File: src/rtl/serial_adder_seq_if.sv
// Handshake and data bundle for the bit-serial adder.
// The ovf field exists only when SERIAL_ADDER_OVF_EN is defined.
interface serial_adder_seq_if #(parameter int WIDTH = 8);
    logic             start;
    logic [WIDTH-1:0] a_in;
    logic [WIDTH-1:0] b_in;
    logic             cin;
    logic             busy;
    logic             done;
    logic [WIDTH-1:0] sum_out;
    logic             cout;
`ifdef SERIAL_ADDER_OVF_EN
    logic             ovf;

    modport master (
        output start, a_in, b_in, cin,
        input  busy, done, sum_out, cout, ovf
    );
    modport slave (
        input  start, a_in, b_in, cin,
        output busy, done, sum_out, cout, ovf
    );
`else
    modport master (
        output start, a_in, b_in, cin,
        input  busy, done, sum_out, cout
    );
    modport slave (
        input  start, a_in, b_in, cin,
        output busy, done, sum_out, cout
    );
`endif
endinterface

File: src/rtl/serial_adder_seq.sv
// Bit-serial adder: one full-adder cell plus a carry flop, LSB first.
// Define SERIAL_ADDER_OVF_EN to add the signed-overflow output (ovf).
module serial_adder_seq #(
    parameter int WIDTH = 8
) (
    input logic               clk,
    input logic               rst,
    serial_adder_seq_if.slave bus
);
    localparam int CW = $clog2(WIDTH + 1);

    typedef enum logic [1:0] {IDLE, RUN, DONE} state_t;

    state_t           state;
    logic [WIDTH-1:0] a_sr;
    logic [WIDTH-1:0] b_sr;
    logic [WIDTH-1:0] sum_sr;
    logic             carry;
    logic [CW-1:0]    count;
    logic             busy_r;
    logic             done_r;
    logic [WIDTH-1:0] sum_r;
    logic             cout_r;
    logic             s_bit;
    logic             c_next;
    logic             accept;
    logic             last_bit;
`ifdef SERIAL_ADDER_OVF_EN
    logic             c_msb;
    logic             ovf_r;
`endif

    assign s_bit    = a_sr[0] ^ b_sr[0] ^ carry;
    assign c_next   = (a_sr[0] & b_sr[0]) | (carry & (a_sr[0] ^ b_sr[0]));
    assign accept   = bus.start && (state == IDLE || state == DONE);
    assign last_bit = (count == CW'(WIDTH - 1));

    assign bus.busy    = busy_r;
    assign bus.done    = done_r;
    assign bus.sum_out = sum_r;
    assign bus.cout    = cout_r;
`ifdef SERIAL_ADDER_OVF_EN
    assign bus.ovf     = ovf_r;
`endif

    always_ff @(posedge clk) begin
        if (rst) begin
            state  <= IDLE;
            a_sr   <= '0;
            b_sr   <= '0;
            sum_sr <= '0;
            carry  <= 1'b0;
            count  <= '0;
            busy_r <= 1'b0;
            done_r <= 1'b0;
            sum_r  <= '0;
            cout_r <= 1'b0;
`ifdef SERIAL_ADDER_OVF_EN
            c_msb  <= 1'b0;
            ovf_r  <= 1'b0;
`endif
        end else begin
            done_r <= 1'b0;
            unique case (state)
                IDLE: begin
                    if (bus.start) begin
                        state  <= RUN;
                        busy_r <= 1'b1;
                    end
                end
                RUN: begin
                    a_sr   <= {1'b0, a_sr[WIDTH-1:1]};
                    b_sr   <= {1'b0, b_sr[WIDTH-1:1]};
                    sum_sr <= {s_bit, sum_sr[WIDTH-1:1]};
                    carry  <= c_next;
                    count  <= count + CW'(1);
`ifdef SERIAL_ADDER_OVF_EN
                    // carry entering the MSB cell, for signed overflow
                    if (last_bit) c_msb <= carry;
`endif
                    if (last_bit) begin
                        state  <= DONE;
                        busy_r <= 1'b0;
                    end
                end
                DONE: begin
                    done_r <= 1'b1;
                    sum_r  <= sum_sr;
                    cout_r <= carry;
`ifdef SERIAL_ADDER_OVF_EN
                    ovf_r  <= c_msb ^ carry;
`endif
                    if (bus.start) begin
                        state  <= RUN;
                        busy_r <= 1'b1;
                    end else begin
                        state  <= IDLE;
                    end
                end
                default: begin
                    state  <= IDLE;
                    busy_r <= 1'b0;
                end
            endcase
            // operand capture happens after the result copy above
            if (accept) begin
                a_sr  <= bus.a_in;
                b_sr  <= bus.b_in;
                carry <= bus.cin;
                count <= '0;
            end
        end
    end
endmodule

File: src/flat_wrapper.sv
// flat-port wrapper written by rule: the top's interface ports become plain ports
module serial_adder_seq_flat 
#(
    parameter int WIDTH = 8
)
  (clk, rst, bus_start, bus_a_in, bus_b_in, bus_cin, bus_busy, bus_done, bus_sum_out, bus_cout);
  serial_adder_seq_if #(.WIDTH(WIDTH)) bus_i ();
  input logic clk;
  input logic rst;
  input wire logic [$bits(bus_i.start)-1:0] bus_start;
  input wire logic [$bits(bus_i.a_in)-1:0] bus_a_in;
  input wire logic [$bits(bus_i.b_in)-1:0] bus_b_in;
  input wire logic [$bits(bus_i.cin)-1:0] bus_cin;
  output wire logic [$bits(bus_i.busy)-1:0] bus_busy;
  output wire logic [$bits(bus_i.done)-1:0] bus_done;
  output wire logic [$bits(bus_i.sum_out)-1:0] bus_sum_out;
  output wire logic [$bits(bus_i.cout)-1:0] bus_cout;
  assign bus_i.start = bus_start;
  assign bus_i.a_in = bus_a_in;
  assign bus_i.b_in = bus_b_in;
  assign bus_i.cin = bus_cin;
  assign bus_busy = bus_i.busy;
  assign bus_done = bus_i.done;
  assign bus_sum_out = bus_i.sum_out;
  assign bus_cout = bus_i.cout;
  serial_adder_seq #(.WIDTH(WIDTH)) u_core (.clk(clk), .rst(rst), .bus(bus_i));
endmodule
File: config.mk
export PLATFORM = asap7
export DESIGN_NAME = serial_adder_seq_flat
export DESIGN_NICKNAME = d
export VERILOG_FILES = /design/src/rtl/serial_adder_seq_if.sv /design/src/rtl/serial_adder_seq.sv /design/src/flat_wrapper.sv
export SDC_FILE = /design/constraint.sdc
export NUM_CORES = 1
export LEC_CHECK = 0
export ABC_AREA = 1
export ABC_CLOCK_PERIOD_IN_PS = 205
export BUFFER_PORTS_ARGS = -buffer_cell BUFx2_ASAP7_75t_R
export CELL_PAD_IN_SITES_DETAIL_PLACEMENT = 0
export CELL_PAD_IN_SITES_GLOBAL_PLACEMENT = 1
export CORE_MARGIN = 1
export CORE_UTILIZATION = 41
export CORNER = TC
export DETAILED_ROUTE_END_ITERATION = 8
export MAX_ROUTING_LAYER = M5
export PLACE_DENSITY = 0.86
export REMOVE_ABC_BUFFERS = 1
export SYNTH_ARGS = -nofsm -noshare
export SYNTH_HDL_FRONTEND = slang
export SYNTH_SLANG_ARGS = --single-unit
export TNS_END_PERCENT = 5
File: constraint.sdc
# times in ps, capacitances in fF
create_clock -name clk -period 205 [get_ports clk]
set_input_delay 51.25 -clock clk [delete_from_list [all_inputs] [get_ports clk]]
set_output_delay 51.25 -clock clk [all_outputs]
set_load 1 [all_outputs]
==> results of run 1 <==
[worst reg2reg max path, stage by stage, from the launching register on]
cell and delay, ps:
DFFHQNx1 65, BUFx3 27, NAND2x2 26, BUFx6f 29
OAI21x1 10, AO21x1 30, NOR2x2 11
[cell families after synthesis]
group | synth area share, %
compound gates | 26.9
simple gates | 20.8
flops | 43.0
buf+inv | 8.64
fa+ha+maj | 0.716
[sequential cells by signal, summed over array words and instances, names as in the netlist]
register            cells
u_core.a_sr             8
u_core.b_sr             8
u_core.bus.busy         1
u_core.bus.cout         1
u_core.bus.done         1
u_core.bus.sum_out      8
u_core.carry            1
u_core.count            4
u_core.state            2
u_core.sum_sr           8
[cell usage in the layout (no fill, tap or decap)]
cell      count
OA21x2        4
INVx4         1
INVx6         1
INVx1        22
NOR3x1        4
OR3x1         6
NOR2x1       14
INVx5         3
BUFx3        26
OAI22x1       8
DFFHQNx1     42
NAND2x1       7
AND3x1       20
NOR2x2        3
AO21x1       12
AOI211x1      4
INVx2         3
BUFx24        1
BUFx6f        9
OAI21x1      15
FAx1          1
BUFx2        25
AOI21x1      21
AND2x2        3
NAND2x2       4
AOI22x1       1
[layout make-up]
| type | count | area share [%] |
|---|---|---|
| tap | 60 | 4.94 |
| clock buffer | 6 | 2.27 |
| sequential | 42 | 34.6 |
| clock inverter | 2 | 0.618 |
| inverter | 28 | 4.04 |
| multi-input combinational | 127 | 39.3 |
| timing repair buffer | 55 | 14.3 |
[per-stage QoR]
stage	utilization (%)	setup slack (ps)	instance area [um^2]	std cells
after detailed placement	49.6	-9.11	33.2	305
after global routing	52.9	-10.1	35.4	320
final	52.9	-3.36	35.4	320
after CTS	52.2	-5.17	35.0	317
after global placement	49.6	-3.33	33.2	305
after floorplan	-	-78.6	27.4	197
[per-layer routing]
layer	part of all wire, %	global-route usage, %	up-vias
M1	-	-	792
M2	45	13.0	974
M3	46	10.3	64
M4	5.8	1.65	14
M5	2.9	2.26	0
M6	0	-	0
M7	0	-	-
[power by group through the flow]
stage	Combinational [mW]	Clock, mW	Sequential, mW
global route	0.103	0.179	0.263
detailed placement	0.0897	0	0.273
floorplan	0.0604	0	0.274
finish	0.0987	0.171	0.262
CTS	0.0956	0.172	0.262
global placement	0.0891	0	0.273
[worst max-delay path by stage]
stage | startpoint | endpoint | slack, ps | cells past startpoint
global route | u_core.state[0]$_SDFFE_PP0P_ | u_core.a_sr[4]$_SDFFE_PP0P_ | -10 | 6
CTS | u_core.state[0]$_SDFFE_PP0P_ | u_core.a_sr[4]$_SDFFE_PP0P_ | -5 | 6
global placement | u_core.state[0]$_SDFFE_PP0P_ | u_core.b_sr[5]$_SDFFE_PP0P_ | -3 | 5
finish | u_core.state[0]$_SDFFE_PP0P_ | u_core.a_sr[4]$_SDFFE_PP0P_ | -3 | 6
detailed placement | u_core.state[0]$_SDFFE_PP0P_ | u_core.b_sr[3]$_SDFFE_PP0P_ | -9 | 5
floorplan | u_core.state[0]$_SDFFE_PP0P_ | u_core.b_sr[2]$_SDFFE_PP0P_ | -79 | 4
[repair_timing]
item | 4_1_cts | 5_1_grt
pin swaps | 7 | 8
gates cloned | 0 | 0
resized for setup | 11 | 5
setup endpoints to repair | 21 | 26
hold buffers | 0 | 0
setup buffers | 4 | 3
==> results.toml, run 1 <==
[yosys]
netlist.area_leader.share_pct = 43.0
synth_seq_cells = 42
seq_area_frac_synth_pct = 43.0
yosysMostFrequentCell = "DFFHQNx1"
synth-main-ff-cell = "DFFHQNx1"
async_flop_share_pct = 0
synthTopCellsByCount = "DFFHQNx1 (42), INVx1 (22), AOI21x1 (21)"
synth.distinct_cells = 24
synthTopCellsByArea = "DFFHQNx1 (43%), AOI21x1 (8.6%), AND3x1 (6.1%), OAI21x1 (6.1%), NOR2x1 (4.6%)"
syn-cell-area_um2 = 28.5
synth_area_leader_cell = "DFFHQNx1"
syn_avg_cell_area_um2 = 0.138
synth_warnings = 1
synth_cells = 207

[flow_run]
maxCapViolCount = 0

[drt]
wl_per_cell_um = 1.39
drcViolationCount = 0
wl_m3_um = 204
wl_m4_um = 26
drtIter0Drc = 22
ant_nets = 0
routed_wl_um = 446
viasPerCell = 5.76
wl_m2_um = 201
vias = 1844
first_pass_iters = 3

[timing]
tns_ps = -17.3
period_minus_slack_ps = 208
setup_ws_ps = -3.36
slew_headroom_pct = 83.4
hold_ws_ps = 8.38
fmax_ghz = 4.80
worst_clock_skew_ps = 5.32
slew_viol_final = 0
finalCritPeriodShare_pct = 102
hold_viol = 0
worst_pin_slew_ps = 53.0
final-setup-viol-count = 12
rsz0062_at_grt = "true"

[power_and_ir_drop]
finalPower_mw = 0.531
power.switching_mw = 0.151
p_sw_share_pct = 28.5
clkPwrFrac_pct = 32.1
p_leak_nw = 30.5
powerDensity_nw_per_um2 = 15000
seq_power_share_pct = 49.3
comb_power_share_pct = 18.6
p_int_mw = 0.380
ir_worst_vdd_mv = 3.83

[worst_setup_path]
rr_worst_depth = 6
crit_slowest_cell = "DFFHQNx1"
required_ps = 250
timing.rr.end = "u_core.a_sr[4]$_SDFFE_PP0P_"
critical_path_class = "reg2reg"
reg2reg_slack_ps = -3
path_buf_inv = 2
slowest_delay_ps = 65
crit_family = "flip-flops"
r2r-start = "u_core.state[0]$_SDFFE_PP0P_"
arrival_ps = 254
end_kind = "flip-flop"
cp_max_fo = 7
cp-start-kind = "flip-flop"
worstPathCellList = "BUFx3, NAND2x2, BUFx6f, OAI21x1, AO21x1, NOR2x2"

[clock_tree]
clk_latency_ps = 56
clk_pin_slew_ps = 44
cts.path.max_buffers = 2
clockRootBuffer = "BUFx2"
cts_made_buffers = 5
cts_tree = "built"
clock_sinks = 42
htreeDepth = 2

[floorplan]
die_h_um = 10.3
dieArea_um2 = 107
start_util_pct = 42.6
io_pins = 31
core_um2 = 66.9
die_w_um = 10.3
rows = 30

[outcome]
status = "finished with violations"
violations = "negative setup slack"

[finish]
area_delta_synth_final_pct = 24.2
multiInputGateArea_um2 = 13.9
n_antenna_cell = 0
nFillCells = 360
fin_nets = 280
final_layout_size_suffix_gt1_share_pct = 31.9
regArea_um2 = 12.2

[placement]
gp_congestion = 0.541
io_buffers = 30
place_hpwl_um = 344

[min_path]
min_path_cells = 3
worstHoldStart = "bus_a_in[7]"
min_path_type = "in2reg"
hold_path_end = "u_core.a_sr[7]$_SDFFE_PP0P_"

[grt]
grtUsageTotal_pct = 7.24
grt_pass1_vias = 1808
grt_max_degree = 16
overflow = 0
grt_pass1_wl_um = 786
Note: power is estimated with default switching activity, not from simulation.
==> run 2, diff against run 1 <==
- ABC_AREA: 1 -> unset
- CORE_UTILIZATION: 41 -> 40
- PLACE_DENSITY: 0.86 -> 0.85
==> results.toml, run 2 <==
[worst_setup_path]
worstPathCellList = "BUFx6f, INVx5, NAND2x2, AND4x1"
crit_family = "simple AND/OR/NAND/NOR gates"
crit_slowest_cell = "DFFHQNx1"
reg2reg_slack_ps = 2
slowest_delay_ps = 67
r2r-start = "u_core.state[0]$_SDFFE_PP0P_"
cp-start-kind = "flip-flop"
critical_path_class = "reg2reg"
arrival_ps = 244
required_ps = 246
critPathLaunch = "u_core.state[0]$_SDFFE_PP0P_"
path_buf_inv = 2
cp_max_fo = 29
end_kind = "flip-flop"

[drt]
routed_wl_um = 481
drtIter0Drc = 47
first_pass_iters = 4
drcViolationCount = 0
viasPerCell = 6.32
wl_per_cell_um = 1.56
ant_nets = 0
vias = 1953

[timing]
fmax_ghz = 4.92
slew_viol_final = 0
hold_ws_ps = 8.76
worst_pin_slew_ps = 61.0
finalCritPeriodShare_pct = 99.1
hold_viol = 0
rsz0062_at_grt = "false"
final-setup-viol-count = 0
worst_clock_skew_ps = 5.12
slew_headroom_pct = 81.0
period_minus_slack_ps = 203

[clock_tree]
cts.path.max_buffers = 2
cts_tree = "built"
clk_latency_ps = 54
clk_pin_slew_ps = 39
htreeDepth = 2
clock_sinks = 42
cts_made_buffers = 5
clockRootBuffer = "BUFx2"
hold_buffers = 0

[yosys]
synthTopCellsByCount = "INVx1 (43), DFFHQNx1 (42), AO21x1 (32)"
netlist.area_leader.share_pct = 44.0
synth_warnings = 1
syn_avg_cell_area_um2 = 0.129
synth-main-ff-cell = "DFFHQNx1"
synth_seq_cells = 42
seq_area_frac_synth_pct = 44.0
syn-cell-area_um2 = 27.8
synth.distinct_cells = 27
async_flop_share_pct = 0
synthTopCellsByArea = "DFFHQNx1 (44%), AO21x1 (10%), OA211x2 (7.6%), INVx1 (6.8%), AO32x1 (6.3%)"
synth_area_leader_cell = "DFFHQNx1"
yosysMostFrequentCell = "INVx1"
synth_cells = 216

[power_and_ir_drop]
powerDensity_nw_per_um2 = 15400
p_leak_nw = 27.7
ir_worst_vdd_mv = 3.88
finalPower_mw = 0.490

[flow_run]
maxCapViolCount = 0

[floorplan]
die_h_um = 10.3
start_util_pct = 41.5
rows = 30
dieArea_um2 = 107
core_um2 = 66.9
die_w_um = 10.3
io_pins = 31

[grt]
grtUsageTotal_pct = 7.40
overflow = 0
grt_max_degree = 30
grt_pass1_vias = 1796
grt_pass1_wl_um = 797

[finish]
n_antenna_cell = 0
final_layout_size_suffix_gt1_share_pct = 32.5
fin_nets = 270
area_delta_synth_final_pct = 14.2
nFillCells = 360
final_cell_mix = "INVx1 (42), DFFHQNx1 (42), BUFx2 (35), AO21x1 (32), OA211x2 (18)"
fin_util_pct = 47.4

[placement]
io_buffers = 30
gp_congestion = 0.531
place_hpwl_um = 341

[min_path]
min_path_type = "in2reg"
worstHoldStart = "rst"

[outcome]
status = "finished, final reports clean"
run 2: changes by cell type after synthesis, sizes merged, moves of 9 or more:
cell	before	now
OR3	6	15
INV	28	44
OA211	0	18
AND3	20	9
AO32	0	15
OAI21	15	0
AO21	12	32
NOR2	17	1
AOI21	21	1
run 2: final timing paths:
check,to,cells past startpoint
max reg2reg,u_core.a_sr[7]$_SDFFE_PP0P_,4
min reg2reg,u_core.sum_sr[7]$_SDFFE_PP0P_,1
min,u_core.sum_sr[7]$_SDFFE_PP0P_,2
max,u_core.a_sr[7]$_SDFFE_PP0P_,4
run 2: cell families (layout without fill, tap and decap cells):
family	count (synthesis)	in the layout	synth area share (%)
fa+ha+maj	1	1	0.734
flops	42	42	44.0
compound gates	73	73	28.5
simple gates	39	39	13.0
buf+inv	61	94	13.7
run 2: area by class of cell:
class                      count  area, um^2  area share (%)
sequential                    42        12.2            38.6
clock buffer                   6       0.481            1.52
timing repair buffer          43        3.44            10.8
multi-input combinational    113        11.8            37.0
tap                           60        1.75            5.51
inverter                      44        2.00            6.29
clock inverter                 1      0.0729           0.230
run 2: through the flow:
step           TNS [ps]  setup slack, ps  cells  instance area, um^2
6_report              0             1.90    309                 31.7
5_1_grt               0            0.255    309                 31.7
4_1_cts               0             3.38    308                 31.6
3_5_place_dp          0             7.48    301                 31.1
3_3_place_gp          0             8.75    301                 31.1
2_1_floorplan     -5084             -163    199                 26.0
run 2: timing repair:
action / in CTS / in global routing
endpoints found under the setup margin: 0 / 2
setup buffers: 0 / 1
resized for setup: 0 / 2
run 2: per-layer routing:
metal	vias to the layer above	wire length [um]	track usage [%]
M1	810	-	-
M5	0	11	1.56
M3	98	219	10.3
M6	0	0	-
M4	15	43	2.43
M2	1030	206	13.5
M7	-	0	-
run 2: power breakdown:
part	internal, mW	switching (mW)
Clock	0.0360	0.0775
Combinational	0.0532	0.0493
Sequential	0.267	0.00719
==> run 3, diff against run 2 <==
- PLACE_DENSITY: 0.85 -> 0.84
- REMOVE_ABC_BUFFERS: 1 -> unset
==> results.toml, run 3 (synthesis gave the netlist of run 2 again) <==
[worst_setup_path]
slowest_delay_ps = 68
critical_path_class = "reg2reg"
crit_family = "flip-flops"
required_ps = 248
cp_max_fo = 26
rr_worst_depth = 4
arrival_ps = 247
end_kind = "flip-flop"
cp-start-kind = "flip-flop"
path_buf_inv = 1
cp.depth = 4
reg2reg_slack_ps = 1
crit_slowest_cell = "DFFHQNx1"
worstPathCellList = "BUFx6f, AND2x2, AND2x4, AO32x1"

[floorplan]
core_um2 = 66.9
die_h_um = 10.3
dieArea_um2 = 107
rows = 30
start_util_pct = 41.5
io_pins = 31
die_w_um = 10.3

[drt]
viasPerCell = 6.33
drcViolationCount = 0
vias = 1938
wl_per_cell_um = 1.57
first_pass_iters = 4
wl_m3_um = 222
routed_wl_um = 479
wl_m4_um = 38
wl_m2_um = 201
drtIter0Drc = 61
ant_nets = 0

[timing]
hold_viol = 0
period_minus_slack_ps = 204
finalCritPeriodShare_pct = 99.4
hold_ws_ps = 6.93
slew_viol_final = 0
worst_pin_slew_ps = 61.9
rsz0062_at_grt = "true"
worst_clock_skew_ps = 5.35
fmax_ghz = 4.91
final-setup-viol-count = 0
tns_ps = 0
slew_headroom_pct = 80.7

[outcome]
status = "finished, final reports clean"

[grt]
grt_max_degree = 30
overflow = 0
grtUsageTotal_pct = 7.13
grt_pass1_vias = 1766
grt_pass1_wl_um = 775

[finish]
final_cell_mix = "INVx1 (42), DFFHQNx1 (42), BUFx2 (33), AO21x1 (32), OA211x2 (18)"
n_antenna_cell = 0
final_layout_size_suffix_gt1_share_pct = 31.7
final_cells = 306
area_delta_synth_final_pct = 13.4
fin_nets = 266

[clock_tree]
cts.path.max_buffers = 2
cts_made_buffers = 5
clockRootBuffer = "BUFx2"
clk_latency_ps = 56
cts_tree = "built"
clock_sinks = 42
htreeDepth = 2
clk_pin_slew_ps = 42

[power_and_ir_drop]
ir_worst_vdd_mv = 3.63
p_leak_nw = 27.6
powerDensity_nw_per_um2 = 15700
p_int_mw = 0.350
clkPwrFrac_pct = 24.0
p_sw_share_pct = 29.0
comb_power_share_pct = 20.5
seq_power_share_pct = 55.5
power.switching_mw = 0.143

[min_path]
min_path_cells = 2
min_path_type = "in2reg"

[placement]
io_buffers = 30
dp.cells = 298
place_hpwl_um = 335
gp_congestion = 0.531

[yosys]
syn_nets = 237

[flow_run]
maxCapViolCount = 0
-- run 3: changes by cell type in the layout (fill, tap and decap cells not counted) --
cell / before / now
INVx3: 1 / 2
BUFx2: 35 / 33
INVx5: 1 / 2
BUFx6f: 2 / 3
BUFx3: 11 / 8
BUFx4f: 1 / 0
-- run 3: per-layer routing --
metal  GRT usage [%]  share of wire, %
M2              12.5                42
M3              10.5                46
M4              1.98               7.9
M5              1.71               3.3
M6                 -                 0
M7                 -                 0
-- run 3: final timing paths --
| check | from | to |
|---|---|---|
| worst min register to register | u_core.sum_sr[7]$_SDFFE_PP0P_ | u_core.sum_sr[7]$_SDFFE_PP0P_ |
| worst min-delay path | rst | u_core.sum_sr[0]$_SDFFE_PP0P_ |
| worst max-delay path | u_core.state[0]$_SDFFE_PP0P_ | u_core.a_sr[0]$_SDFFE_PP0P_ |
| worst max register to register | u_core.state[0]$_SDFFE_PP0P_ | u_core.a_sr[0]$_SDFFE_PP0P_ |
-- run 3: area by class of cell --
class | count | area (um^2)
flip-flops and latches | 42 | 12.2
repair buffers | 39 | 3.18
clock buffers | 5 | 0.365
fillers | 360 | 35.4
well taps | 60 | 1.75
clock inverters | 3 | 0.248
inverters | 44 | 2.00
multi-input cells | 113 | 11.8
-- run 3: power groups by stage --
stage	logic [mW]	clock network (mW)	registers, mW
after global routing	0.106	0.125	0.275
final	0.101	0.119	0.274
after floorplan	0.0935	0	0.284
after detailed placement	0.101	0	0.285
after CTS	0.101	0.119	0.274
after global placement	0.100	0	0.285
-- run 3: stage by stage --
stage	util (%)	cell area [um^2]	power, mW	setup slack, ps
after floorplan	-	27.8	0.377	17.8
after global placement	46.1	30.9	0.385	3.37
after detailed placement	46.1	30.9	0.385	2.25
after CTS	47.0	31.5	0.494	0.893
after global routing	47.1	31.5	0.506	-0.500
final	47.1	31.5	0.494	1.16
-- run 3: what timing repair did --
| action | 4_1_cts | 5_1_grt |
|---|---|---|
| resized for setup | 0 | 4 |
| pin swaps | 1 | 5 |
| hold buffers | 0 | 0 |
| setup buffers | 0 | 0 |
| endpoints found under the setup margin | 1 | 20 |
